[src/rtl/rf_write_arbiter.sv]
// rf_write_arbiter: shares the register-file write port between the writeback
// stage (primary) and a small FIFO of mul/div results (secondary). Queued
// results take idle writeback cycles, or force a one-cycle writeback stall
// once they have waited STARVE_LIMIT cycles. busy_mask flags registers that
// still have a queued mul/div write pending.
// Optional feature macro: RF_ARB_BYPASS_EN. When it is defined, a mul/div
// result skips an empty FIFO and writes in the same cycle if writeback is idle.
module rf_write_arbiter #(
  parameter int DEPTH        = 4,
  parameter int STARVE_LIMIT = 3
) (
  input  logic        clk,
  input  logic        rst_n,
  input  logic        wb_we,
  input  logic [4:0]  wb_addr,
  input  logic [31:0] wb_data,
  output logic        wb_stall,
  input  logic        md_valid,
  output logic        md_ready,
  input  logic [4:0]  md_addr,
  input  logic [31:0] md_data,
  output logic        reg_we,
  output logic [4:0]  reg_a_write,
  output logic [31:0] reg_write,
  output logic [31:0] busy_mask
);

  localparam int PTR_W = $clog2(DEPTH);
  localparam int CNT_W = PTR_W + 1;
  localparam int STV_W = $clog2(STARVE_LIMIT + 1);
  localparam logic [CNT_W-1:0] CNT_FULL = CNT_W'(DEPTH);
  localparam logic [STV_W-1:0] STV_MAX  = STV_W'(STARVE_LIMIT);

  logic [4:0]       addr_mem_q [DEPTH];
  logic [31:0]      data_mem_q [DEPTH];
  logic [PTR_W-1:0] wr_ptr_q, wr_ptr_d;
  logic [PTR_W-1:0] rd_ptr_q, rd_ptr_d;
  logic [CNT_W-1:0] count_q, count_d;
  logic [STV_W-1:0] starve_q, starve_d;

  logic wb_req;
  logic fifo_empty;
  logic fifo_full;
  logic force_grant;
  logic sec_grant;
  logic bypass;
  logic push;
  logic pop;

  // A write to x0 is no request at all; rst_n gating keeps the port quiet
  // while reset is held even if writeback inputs are toggling.
  assign wb_req      = rst_n && wb_we && (wb_addr != 5'd0);
  assign fifo_empty  = (count_q == '0);
  assign fifo_full   = (count_q == CNT_FULL);
  assign force_grant = (starve_q == STV_MAX);
  assign sec_grant   = !fifo_empty && (!wb_req || force_grant);
  assign wb_stall    = wb_req && sec_grant;
  assign md_ready    = !fifo_full || sec_grant;
  assign pop         = sec_grant;

`ifdef RF_ARB_BYPASS_EN
  assign bypass = rst_n && fifo_empty && !wb_req && md_valid && (md_addr != 5'd0);
`else
  assign bypass = 1'b0;
`endif

  // Results for x0 complete the handshake but are dropped; bypassed results
  // never occupy a FIFO slot.
  assign push = md_valid && md_ready && (md_addr != 5'd0) && !bypass;

  // Write-port mux: queued result first when granted, then writeback, then bypass.
  always_comb begin
    reg_we      = 1'b0;
    reg_a_write = 5'd0;
    reg_write   = 32'd0;
    if (sec_grant) begin
      reg_we      = 1'b1;
      reg_a_write = addr_mem_q[rd_ptr_q];
      reg_write   = data_mem_q[rd_ptr_q];
    end else if (wb_req) begin
      reg_we      = 1'b1;
      reg_a_write = wb_addr;
      reg_write   = wb_data;
    end else if (bypass) begin
      reg_we      = 1'b1;
      reg_a_write = md_addr;
      reg_write   = md_data;
    end
  end

  // Pending-write bitmap: one-hot of every valid entry, walked from the head.
  always_comb begin
    busy_mask = 32'd0;
    for (int i = 0; i < DEPTH; i++) begin
      if (CNT_W'(i) < count_q) begin
        busy_mask[addr_mem_q[rd_ptr_q + PTR_W'(i)]] = 1'b1;
      end
    end
    busy_mask[0] = 1'b0;
  end

  // Next-state for pointers, occupancy and the starvation counter.
  always_comb begin
    wr_ptr_d = wr_ptr_q;
    rd_ptr_d = rd_ptr_q;
    count_d  = count_q + CNT_W'(push) - CNT_W'(pop);
    starve_d = starve_q;
    if (push) begin
      wr_ptr_d = wr_ptr_q + PTR_W'(1);
    end
    if (pop) begin
      rd_ptr_d = rd_ptr_q + PTR_W'(1);
    end
    if (sec_grant || fifo_empty) begin
      starve_d = '0;
    end else if (starve_q != STV_MAX) begin
      starve_d = starve_q + STV_W'(1);
    end
  end

  // Control state; reset discards anything queued.
  always_ff @(posedge clk or negedge rst_n) begin
    if (!rst_n) begin
      wr_ptr_q <= '0;
      rd_ptr_q <= '0;
      count_q  <= '0;
      starve_q <= '0;
    end else begin
      wr_ptr_q <= wr_ptr_d;
      rd_ptr_q <= rd_ptr_d;
      count_q  <= count_d;
      starve_q <= starve_d;
    end
  end

  // FIFO storage; validity comes from count_q, so no reset is needed here.
  always_ff @(posedge clk) begin
    if (push) begin
      addr_mem_q[wr_ptr_q] <= md_addr;
      data_mem_q[wr_ptr_q] <= md_data;
    end
  end

endmodule

[config.mk]
export PLATFORM = ihp-sg13g2
export DESIGN_NAME = rf_write_arbiter
export DESIGN_NICKNAME = d
export VERILOG_FILES = /design/src/rtl/rf_write_arbiter.sv
export SDC_FILE = /design/constraint.sdc
export NUM_CORES = 1
export LEC_CHECK = 0
export BUFFER_PORTS_ARGS = -buffer_cell sg13g2_buf_2
export CORE_MARGIN = 25
export CORE_UTILIZATION = 45
export CTS_CLUSTER_SIZE = 5
export DETAILED_ROUTE_END_ITERATION = 7
export MAX_ROUTING_LAYER = Metal4
export PLACE_DENSITY = 0.66
export SETUP_SLACK_MARGIN = 0.3
export SYNTH_ARGS = -nofsm -noshare
export SYNTH_HDL_FRONTEND = slang
export SYNTH_SLANG_ARGS = --single-unit
[constraint.sdc]
create_clock -name clk -period 1.7 [get_ports clk]
set_input_delay 0.34 -clock clk [delete_from_list [all_inputs] [get_ports clk]]
set_output_delay 0.34 -clock clk [all_outputs]
set_load 0.1 [all_outputs]
Word-level counts from Yosys, hierarchy flattened
Memories as Yosys holds them, arrays and structs flattened.
Index checks and enable logic that the tools add are counted.
{"block": "totals", "regBits": 9, "ram_bits": 148, "in_bits": 78, "output_inout_bits": 72, "memories": 2}
{"block": "classes", "n_addsub": 7, "n_lt_le_gt_ge": 12, "eq_ne": 3, "mux": 22, "n_bitwise": 3, "n_reduce_logical": 20}
{"memory": "data_mem_q", "depth": 4, "word_bits": 32, "rd": 1, "rd_clocked_by_memory_dff": 0, "wr": 1, "line": "35", "source": "logic [31:0] data_mem_q [DEPTH];"}
{"memory": "addr_mem_q", "depth": 4, "word_bits": 5, "rd": 4, "rd_clocked_by_memory_dff": 0, "wr": 1, "line": "34", "source": "logic [4:0] addr_mem_q [DEPTH];"}
{"op": "2-to-1 mux 32 bit", "count": 6}
{"op": "OR 32 bit", "count": 3}
{"op": "less-than comparator 5 x 6 -> 1 bit (second input constant)", "count": 4}
{"op": "demux 1 bit (select 5 bit)", "count": 4}
{"op": ">= comparator 5 x 1 -> 1 bit (second input constant)", "count": 4}
{"op": "logical AND 1 bit", "count": 10}
{"op": "2-to-1 mux 5 bit", "count": 2}
{"op": "nonzero test 5 bit", "count": 2}
{"op": "2-to-1 mux 1 bit", "count": 8}
{"op": "adder 2 x 1 -> 2 bit (second input constant)", "count": 3}
{"op": "less-than comparator 1 x 3 -> 1 bit (first input constant)", "count": 2}
{"op": "less-than comparator 2 x 3 -> 1 bit (first input constant)", "count": 2}
{"op": "adder 2 bit (second input constant)", "count": 2}
{"op": "2-to-1 mux 2 bit", "count": 2}
{"op": "adder 3 x 1 -> 3 bit", "count": 1}
{"op": "equality test 3 bit (second input constant)", "count": 1}
{"op": "logical NOT 1 bit", "count": 3}
{"op": "logical NOT 3 bit", "count": 1}
{"op": "logical OR 1 bit", "count": 3}
{"op": "subtractor 3 x 1 -> 3 bit", "count": 1}
{"op": "equality test 2 bit (second input constant)", "count": 1}
{"op": "inequality test 2 bit (second input constant)", "count": 1}
{"op": "nonzero test 2 bit", "count": 1}

Logic depth before layout (Yosys ltp)
Gate-level depths: netlist (run 1).
An unclocked memory read counts as a cell.
{"block": "depth", "word_depth": 12, "mapped_depth": 8}

Least setup slack after synthesis (run 1)
OpenSTA, ideal clock, no wires.
{"block": "synth_path", "kind": "input to output", "start": "input port wb_addr[3]", "end": "output port reg_a_write[0]", "arrival_time_ps": 1680, "slack_ps": -320, "stages": 7, "cell_sequence": "inv_1 a221oi_1 buf_2 nor2_1 buf_2 buf_2 o21ai_1"}
{"block": "synth_between", "elab_chain_cells": 6}
{"element": "start: declaration", "line": "15", "source": "input logic [4:0] wb_addr,"}
{"element": "nonzero test 5 bit *", "line": "52", "source": "assign wb_req = rst_n && wb_we && (wb_addr != 5'd0);"}
{"element": "logical AND 1 bit *", "line": "52"}
{"element": "logical NOT 1 bit", "line": "56", "source": "assign sec_grant = !fifo_empty && (!wb_req || force_grant);"}
{"element": "logical OR 1 bit", "line": "56"}
{"element": "logical AND 1 bit", "line": "56"}
{"element": "2-to-1 mux 5 bit *", "line": "76", "source": "if (sec_grant) begin"}
{"element": "end: declaration", "line": "23", "source": "output logic [4:0] reg_a_write,"}
Mark *: on every way between the ends. The rest lies on a longest branch, timed or not.

Final worst setup path (run 1)
{"block": "layout_path", "start": "register rd_ptr_q[0]", "end": "output port busy_mask[24]"}
{"block": "layout_between", "elab_chain_cells": 12}
{"element": "start: declaration", "line": "37", "source": "logic [PTR_W-1:0] rd_ptr_q, rd_ptr_d;"}
{"element": "start signal: assignment", "line": "130", "source": "rd_ptr_q <= rd_ptr_d;"}
{"element": "adder 2 x 1 -> 2 bit or memory read (4 x 5 bit) (tied branches)"}
{"element": "memory read (4 x 5 bit) *"}
{"element": "less-than comparator 5 x 6 -> 1 bit (implied by the code) (tied with other cells)", "line": "96", "source": "busy_mask[addr_mem_q[rd_ptr_q + PTR_W'(i)]] = 1'b1;"}
{"element": "logical AND 1 bit (implied by the code) or 2-to-1 mux 1 bit (tied branches)", "line": "96"}
{"element": "2-to-1 mux 1 bit (implied by the code) or demux 1 bit (select 5 bit) (tied branches)", "line": "96"}
{"element": "demux 1 bit (select 5 bit) or 2-to-1 mux 32 bit (tied branches)", "line": "96, 95"}
{"element": "OR 32 bit (no source line)"}
{"element": "2-to-1 mux 32 bit", "line": "95", "source": "if (CNT_W'(i) < count_q) begin"}
{"element": "OR 32 bit (no source line)"}
{"element": "2-to-1 mux 32 bit", "line": "95"}
{"element": "OR 32 bit (no source line)"}
{"element": "2-to-1 mux 32 bit *", "line": "95"}
{"element": "end: declaration", "line": "25", "source": "output logic [31:0] busy_mask"}
Marks and branches as above.

==> results of run 1 <==
[area by class of cell]
class	instances	area, um^2	share of cell area (%)
clock buffer	49	1500	5.66
tie	149	1080	4.07
sequential	157	7700	29.0
timing repair buffer	358	8010	30.2
multi-input combinational	549	8160	30.7
clock inverter	3	16.3	0.0615
inverter	13	90.7	0.342
[state kept, by name (all words and copies together), names as in the netlist]
name and count:
addr_mem_q 20, count_q 3, data_mem_q 128, rd_ptr_q 2, starve_q 2, wr_ptr_q 2
[Yosys cell counts, types with 2 or more instances]
cell type,n,area share (%)
a22oi_1,55,3.6
nor3_1,19,1.0
nor2b_1,17,0.93
nand4_1,3,0.20
nand2_1,118,5.2
or2_1,4,0.22
nor2_1,23,1.0
a21o_1,2,0.15
xnor2_1,4,0.35
nand2b_1,6,0.33
buf_8,13,1.8
or3_1,3,0.23
xor2_1,2,0.17
buf_2,20,1.1
mux4_1,52,12
o21ai_1,39,2.1
nor4_1,3,0.20
mux2_1,149,16
and2_1,17,0.93
inv_1,12,0.39
a21oi_1,8,0.44
buf_16,6,1.6
dfrbpq_1,157,46
buf_1,27,1.2
nand3b_1,2,0.15
nand3_1,15,0.82
buf_4,4,0.35
[layout by cell type (no fill, tap or decap), types with 40 or more instances in the layout]
| cell | synthesis | layout |
|---|---|---|
| mux2_1 | 149 | 149 |
| buf_1 | 27 | 83 |
| a22oi_1 | 55 | 55 |
| nand2_2 | 0 | 40 |
| buf_8 | 13 | 75 |
| buf_2 | 20 | 106 |
| tiehi | 1 | 148 |
| nand2_1 | 118 | 78 |
| buf_16 | 6 | 133 |
| mux4_1 | 52 | 52 |
| dfrbpq_1 | 157 | 152 |
[path summary, 6_finish.rpt]
kind | slack (ns) | cells after the start | start | end
min in group asynchronous | 0.23 | 2 | rst_n | starve_q[0]
worst max register to register | 0.20 | 12 | starve_q[0] | data_mem_q[3][27]
worst min register to register | 0.31 | 1 | data_mem_q[3][10] | data_mem_q[3][10]
max in group asynchronous | 1.13 | 3 | rst_n | rd_ptr_q[1]
worst min-delay path | 0.19 | 2 | md_data[7] | data_mem_q[3][7]
worst max-delay path | -0.34 | 8 | rd_ptr_q[0] | busy_mask[24]
[cells by family after synthesis]
| family | after synthesis |
|---|---|
| simple gates | 236 |
| xor+xnor | 6 |
| flops | 157 |
| other cells | 2 |
| mux | 201 |
| buf+inv | 83 |
| compound gates | 106 |
[stage by stage]
stage | setup TNS, ns | hold WS (ns) | std cells | setup WS, ns | power, mW
final | -14.50 | 0.185 | 1278 | -0.336 | 28.7
after floorplan | -9.23 | 0.271 | 938 | -0.238 | 16.8
after detailed placement | -5.86 | 0.301 | 1156 | -0.0886 | 21.9
after CTS | -12.54 | 0.155 | 1257 | -0.311 | 27.8
after global placement | -1.61 | 0.298 | 1156 | -0.0839 | 21.7
after global routing | -21.83 | 0.140 | 1278 | -0.440 | 29.7
[layer usage]
metal / wire length (um) / vias to the layer above / global-route usage (%)
Metal5: 0 / - / -
Metal4: 1530 / 0 / 0.260
Metal3: 17200 / 234 / 13.8
Metal2: 21500 / 3527 / 21.9
Metal1: - / 3898 / -
[timing repair]
| action | 4_1_cts | 5_1_grt |
|---|---|---|
| endpoints found under the setup margin | 186 | 221 |
| gates resized for setup | 177 | 61 |
| hold buffers | 0 | 0 |
| setup buffers | 49 | 21 |
| hold endpoints to repair | 0 | 0 |
| pin swaps | 37 | 43 |
[report_power, final]
group | switching [mW] | internal (mW)
sequential | 0.817 | 7.54
combinational | 7.28 | 8.97
clock | 1.27 | 2.79
==> flow_summary.yaml, run 1 <==
global_routing:
  grt_max_degree: 17
  grt_pass1_vias: 7982
  grt_pass1_wl_um: 58700
  overflow: 0
  antenna_found_initial: 0
  grt_usage_pct: 12.2
job:
  max_cap_viol_count: 0
timing:
  hold_violations: 0
  fmax_mhz: 491
  drv_fanout: 1
  fin_crit_ns: 2.04
  rsz0062_at_grt: "yes"
  worst_clock_skew_ns: 0.00750
  finalWorstSetupSlack_ns: -0.336
  max_slew_margin_pct: 86.5
  finalCritPeriodShare_pct: 120
  finalMaxSlewViolations: 0
  worst_pin_slew_ns: 0.337
  setup_viol: 69
synth:
  synth-warning-count: 1
  ys.flop_type: "dfrbpq_1"
  syn_inst: 791
  synth-simple-area-share_pct: 11.7
  synth.distinct_cells: 38
  ys_ff_latch: 157
  muxShareOfSynthArea_pct: 28.2
  yosysSeqAreaShare_pct: 46.4
  syn_area_um2: 16600
  synth_compound_area_share_pct: 6.49
  synth_comb_area_leader: "multiplexers"
  synth_area_per_cell_um2: 21.0
  synth_xor_area_share_pct: 0.525
drt:
  wl_um: 40300
  wl_per_cell_um: 31.5
  routed_via_density: 5.99
  final_antenna_net_count: 0
  drc: 0
  drtIter0Drc: 391
  via_count: 7659
  firstDrtPassIters: 5
final_layout:
  antenna_cells: 0
  drive_gt1_share_pct: 33.4
  postLayoutCellArea_um2: 26600
  fillers: 1362
  final_util_pct: 73.4
  layout.nets: 1355
  area_growth_pct: 60.0
die:
  initial_core_util_pct: 45.8
  die_x_um: 242
  num_rows: 50
  die_y_um: 242
  fp.coreArea_um2: 36200
  dieArea_um2: 58600
  num_io_pins: 150
  tap_cells: 0
setup_path:
  cp_slowest_cell: "mux4_1"
  cp-start-kind: "flip-flop"
  crit_chain: "buf_16, mux4_1, inv_2, nor4_1, nand3_1, nand3_1, buf_4, buf_16"
  critPathCaptureType: "primary output"
  slowest_delay_ns: 0.32
  crit_type: "flip-flop to primary output"
  cp_data_required_time_ns: 1.36
  path_max_fanout: 8
  worst-path-buf-inv: 4
  cp.arrival_ns: 1.70
  cp_top_family: "simple AND/OR/NAND/NOR gates"
clock_network:
  cts_max_level: 5
  cts.path.max_buffers: 3
  cts_tree: "built"
  insertion_delay_ns: 0.37
  clock-root-buffer: "buf_8"
  numCtsBuffers: 49
  cts.sinks: 157
  clk_pin_slew_ns: 0.03
placement:
  place_congestion: 0.686
  dpl.hpwl_um: 28900
  portBuffers: 148
  dpl-instance-area_um2: 22300
power_and_ir_drop:
  power.density_nw_per_um2: 1080
  ir_worst_vdd_uv: 10400
  leakage_nw: 954
outcome:
  violations: "max-fanout violations, negative setup slack"
  status: "finished with violations"
min_path:
  min_path_type: "primary input to flip-flop"
(Power assumes the default switching activity.)
==> run 2, diff against run 1 <==
==> constraint.sdc (replaced) <==
create_clock -name clk -period 1.95 [get_ports clk]
set_input_delay 0.39 -clock clk [delete_from_list [all_inputs] [get_ports clk]]
set_output_delay 0.39 -clock clk [all_outputs]
set_load 0.1 [all_outputs]
==> flow_summary.yaml, run 2 (synthesis gave the netlist of run 1 again) <==
drt:
  via_count: 7375
  wl_um: 38100
  dr_wl_metal4_um: 1540
  wl_metal2_um: 19700
  drtIter0Drc: 415
  final_antenna_net_count: 0
  wl_per_cell_um: 30.8
  metal3_length_um: 16900
  routed_via_density: 5.96
  drc: 0
  firstDrtPassIters: 4
power_and_ir_drop:
  ir_worst_vdd_uv: 13300
  leakage_nw: 995
  finalPower_mw: 24.3
  power.density_nw_per_um2: 964
final_layout:
  layout.nets: 1314
  largest_reg_flops: 128
  reg.largest.list: "data_mem_q x128, addr_mem_q x20, count_q x3"
  final_cell_mix: "151 x dfrbpq_1, 149 x mux2_1, 148 x tiehi"
  top_register: "data_mem_q"
  drive_gt1_share_pct: 33.2
  ff_latch_area_um2: 7700
  antenna_cells: 0
  final_common_cell: "dfrbpq_1"
  multiInputGateArea_um2: 8210
  final_util_pct: 69.6
  fillers: 1504
  area_growth_pct: 51.8
clock_network:
  cts.path.max_buffers: 3
  insertion_delay_ns: 0.37
  cts.sinks: 157
  cts_max_level: 5
  cts_tree: "built"
  numCtsBuffers: 49
  clk_pin_slew_ns: 0.03
  clock-root-buffer: "buf_8"
setup_path:
  crit_type: "flip-flop to primary output"
  path_max_fanout: 8
  cp.arrival_ns: 1.70
  cp_data_required_time_ns: 1.56
  r2r-start: "count_q[2]"
  r2r-end: "data_mem_q[0][17]"
  regToRegSetupSlack_ns: 0.44
  cp-start-kind: "flip-flop"
  critPathCaptureType: "primary output"
  r2r_cells: 8
global_routing:
  grt_pass1_wl_um: 55900
  use_metal4_pct: 0.149
  grt_pass1_vias: 7653
  groute.layer.metal3.usage_pct: 13.2
  grt_usage_pct: 11.4
  antenna_found_initial: 0
  metal2_usage_pct: 20.4
  grt-busiest-layer: "Metal2"
  grt_max_degree: 17
  overflow: 0
placement:
  place_congestion: 0.696
  portBuffers: 148
  dpl.hpwl_um: 27800
outcome:
  status: "finished with violations"
  violations: "max-fanout violations, negative setup slack"
timing:
  setup_viol: 35
  finalCritPeriodShare_pct: 107
  hold_violations: 0
  worst_clock_skew_ns: 0.00686
  finalWorstSetupSlack_ns: -0.139
  fmax_mhz: 479
  rsz0062_at_grt: "yes"
  drv_fanout: 1
  max_slew_margin_pct: 85.1
  finalMaxSlewViolations: 0
  fin_crit_ns: 2.09
  whs_ns: 0.208
  worst_pin_slew_ns: 0.372
job:
  max_cap_viol_count: 0
die:
  die_y_um: 242
  num_io_pins: 150
  num_rows: 50
  tap_cells: 0
  die_x_um: 242
  dieArea_um2: 58600
  fp.coreArea_um2: 36200
  initial_core_util_pct: 45.8
min_path:
  min_path_type: "primary input to async pin"
run 2: cell count changes in the layout (fill, tap and decap cells not counted), moves of 2 or more:
cell / delta
nor2_1: -3
buf_2: +2
buf_1: -15
nor3_2: +5
buf_8: -3
nor3_1: -5
buf_4: +4
buf_16: -29
nor2_2: +3
run 2: repair_timing:
action | CTS | global route
pin swaps | 38 | 45
endpoints found under the hold margin | 0 | 0
setup buffers | 52 | 28
endpoints found under the setup margin | 71 | 103
gates resized for setup | 160 | 57
hold buffers | 0 | 0
run 2: power breakdown:
group	switching (mW)	internal, mW
clock	1.08	2.43
sequential	0.703	6.57
combinational	6.27	7.23
run 2: cell type report:
| type | instances | area share [%] |
|---|---|---|
| multi-input combinational | 549 | 32.6 |
| timing repair buffer | 317 | 26.2 |
| clock buffer | 49 | 5.97 |
| clock inverter | 3 | 0.0648 |
| inverter | 13 | 0.331 |
| sequential | 157 | 30.6 |
| tie | 149 | 4.29 |
run 2: stage by stage:
| step | setup TNS [ns] | cells | cell area (um^2) | setup slack [ns] |
|---|---|---|---|---|
| final | -3.24 | 1237 | 25200 | -0.139 |
| after global placement | 0 | 1105 | 21500 | 0.0585 |
| after CTS | -2.41 | 1209 | 24500 | -0.108 |
| after detailed placement | 0 | 1105 | 21500 | 0.0250 |
| after floorplan | -2.79 | 938 | 18000 | -0.0882 |
| after global routing | -8.37 | 1237 | 25200 | -0.234 |
run 2: worst max-delay path: stages (launching register included):
cell,delay (ns)
dfrbpq_2,0.26
buf_4,0.15
mux2_1,0.16
or3_2,0.21
nand2_2,0.09
nand4_1,0.17
nand3_1,0.16
buf_16,0.12
run 2: worst max-delay path by stage:
stage / from / to / slack (ns)
CTS: rd_ptr_q[0] / busy_mask[28] / -0.11
finish: rd_ptr_q[0] / busy_mask[28] / -0.14
floorplan: wb_addr[1] / reg_write[10] / -0.09
detailed placement: wb_addr[2] / reg_write[0] / 0.02
global route: rd_ptr_q[0] / busy_mask[16] / -0.23
global placement: wb_addr[2] / reg_write[20] / 0.06
run 2: layer usage:
metal | up-vias | share of wire (%)
Metal3 | 239 | 44
Metal2 | 3336 | 52
Metal5 | - | 0
Metal1 | 3800 | -
Metal4 | 0 | 4.0
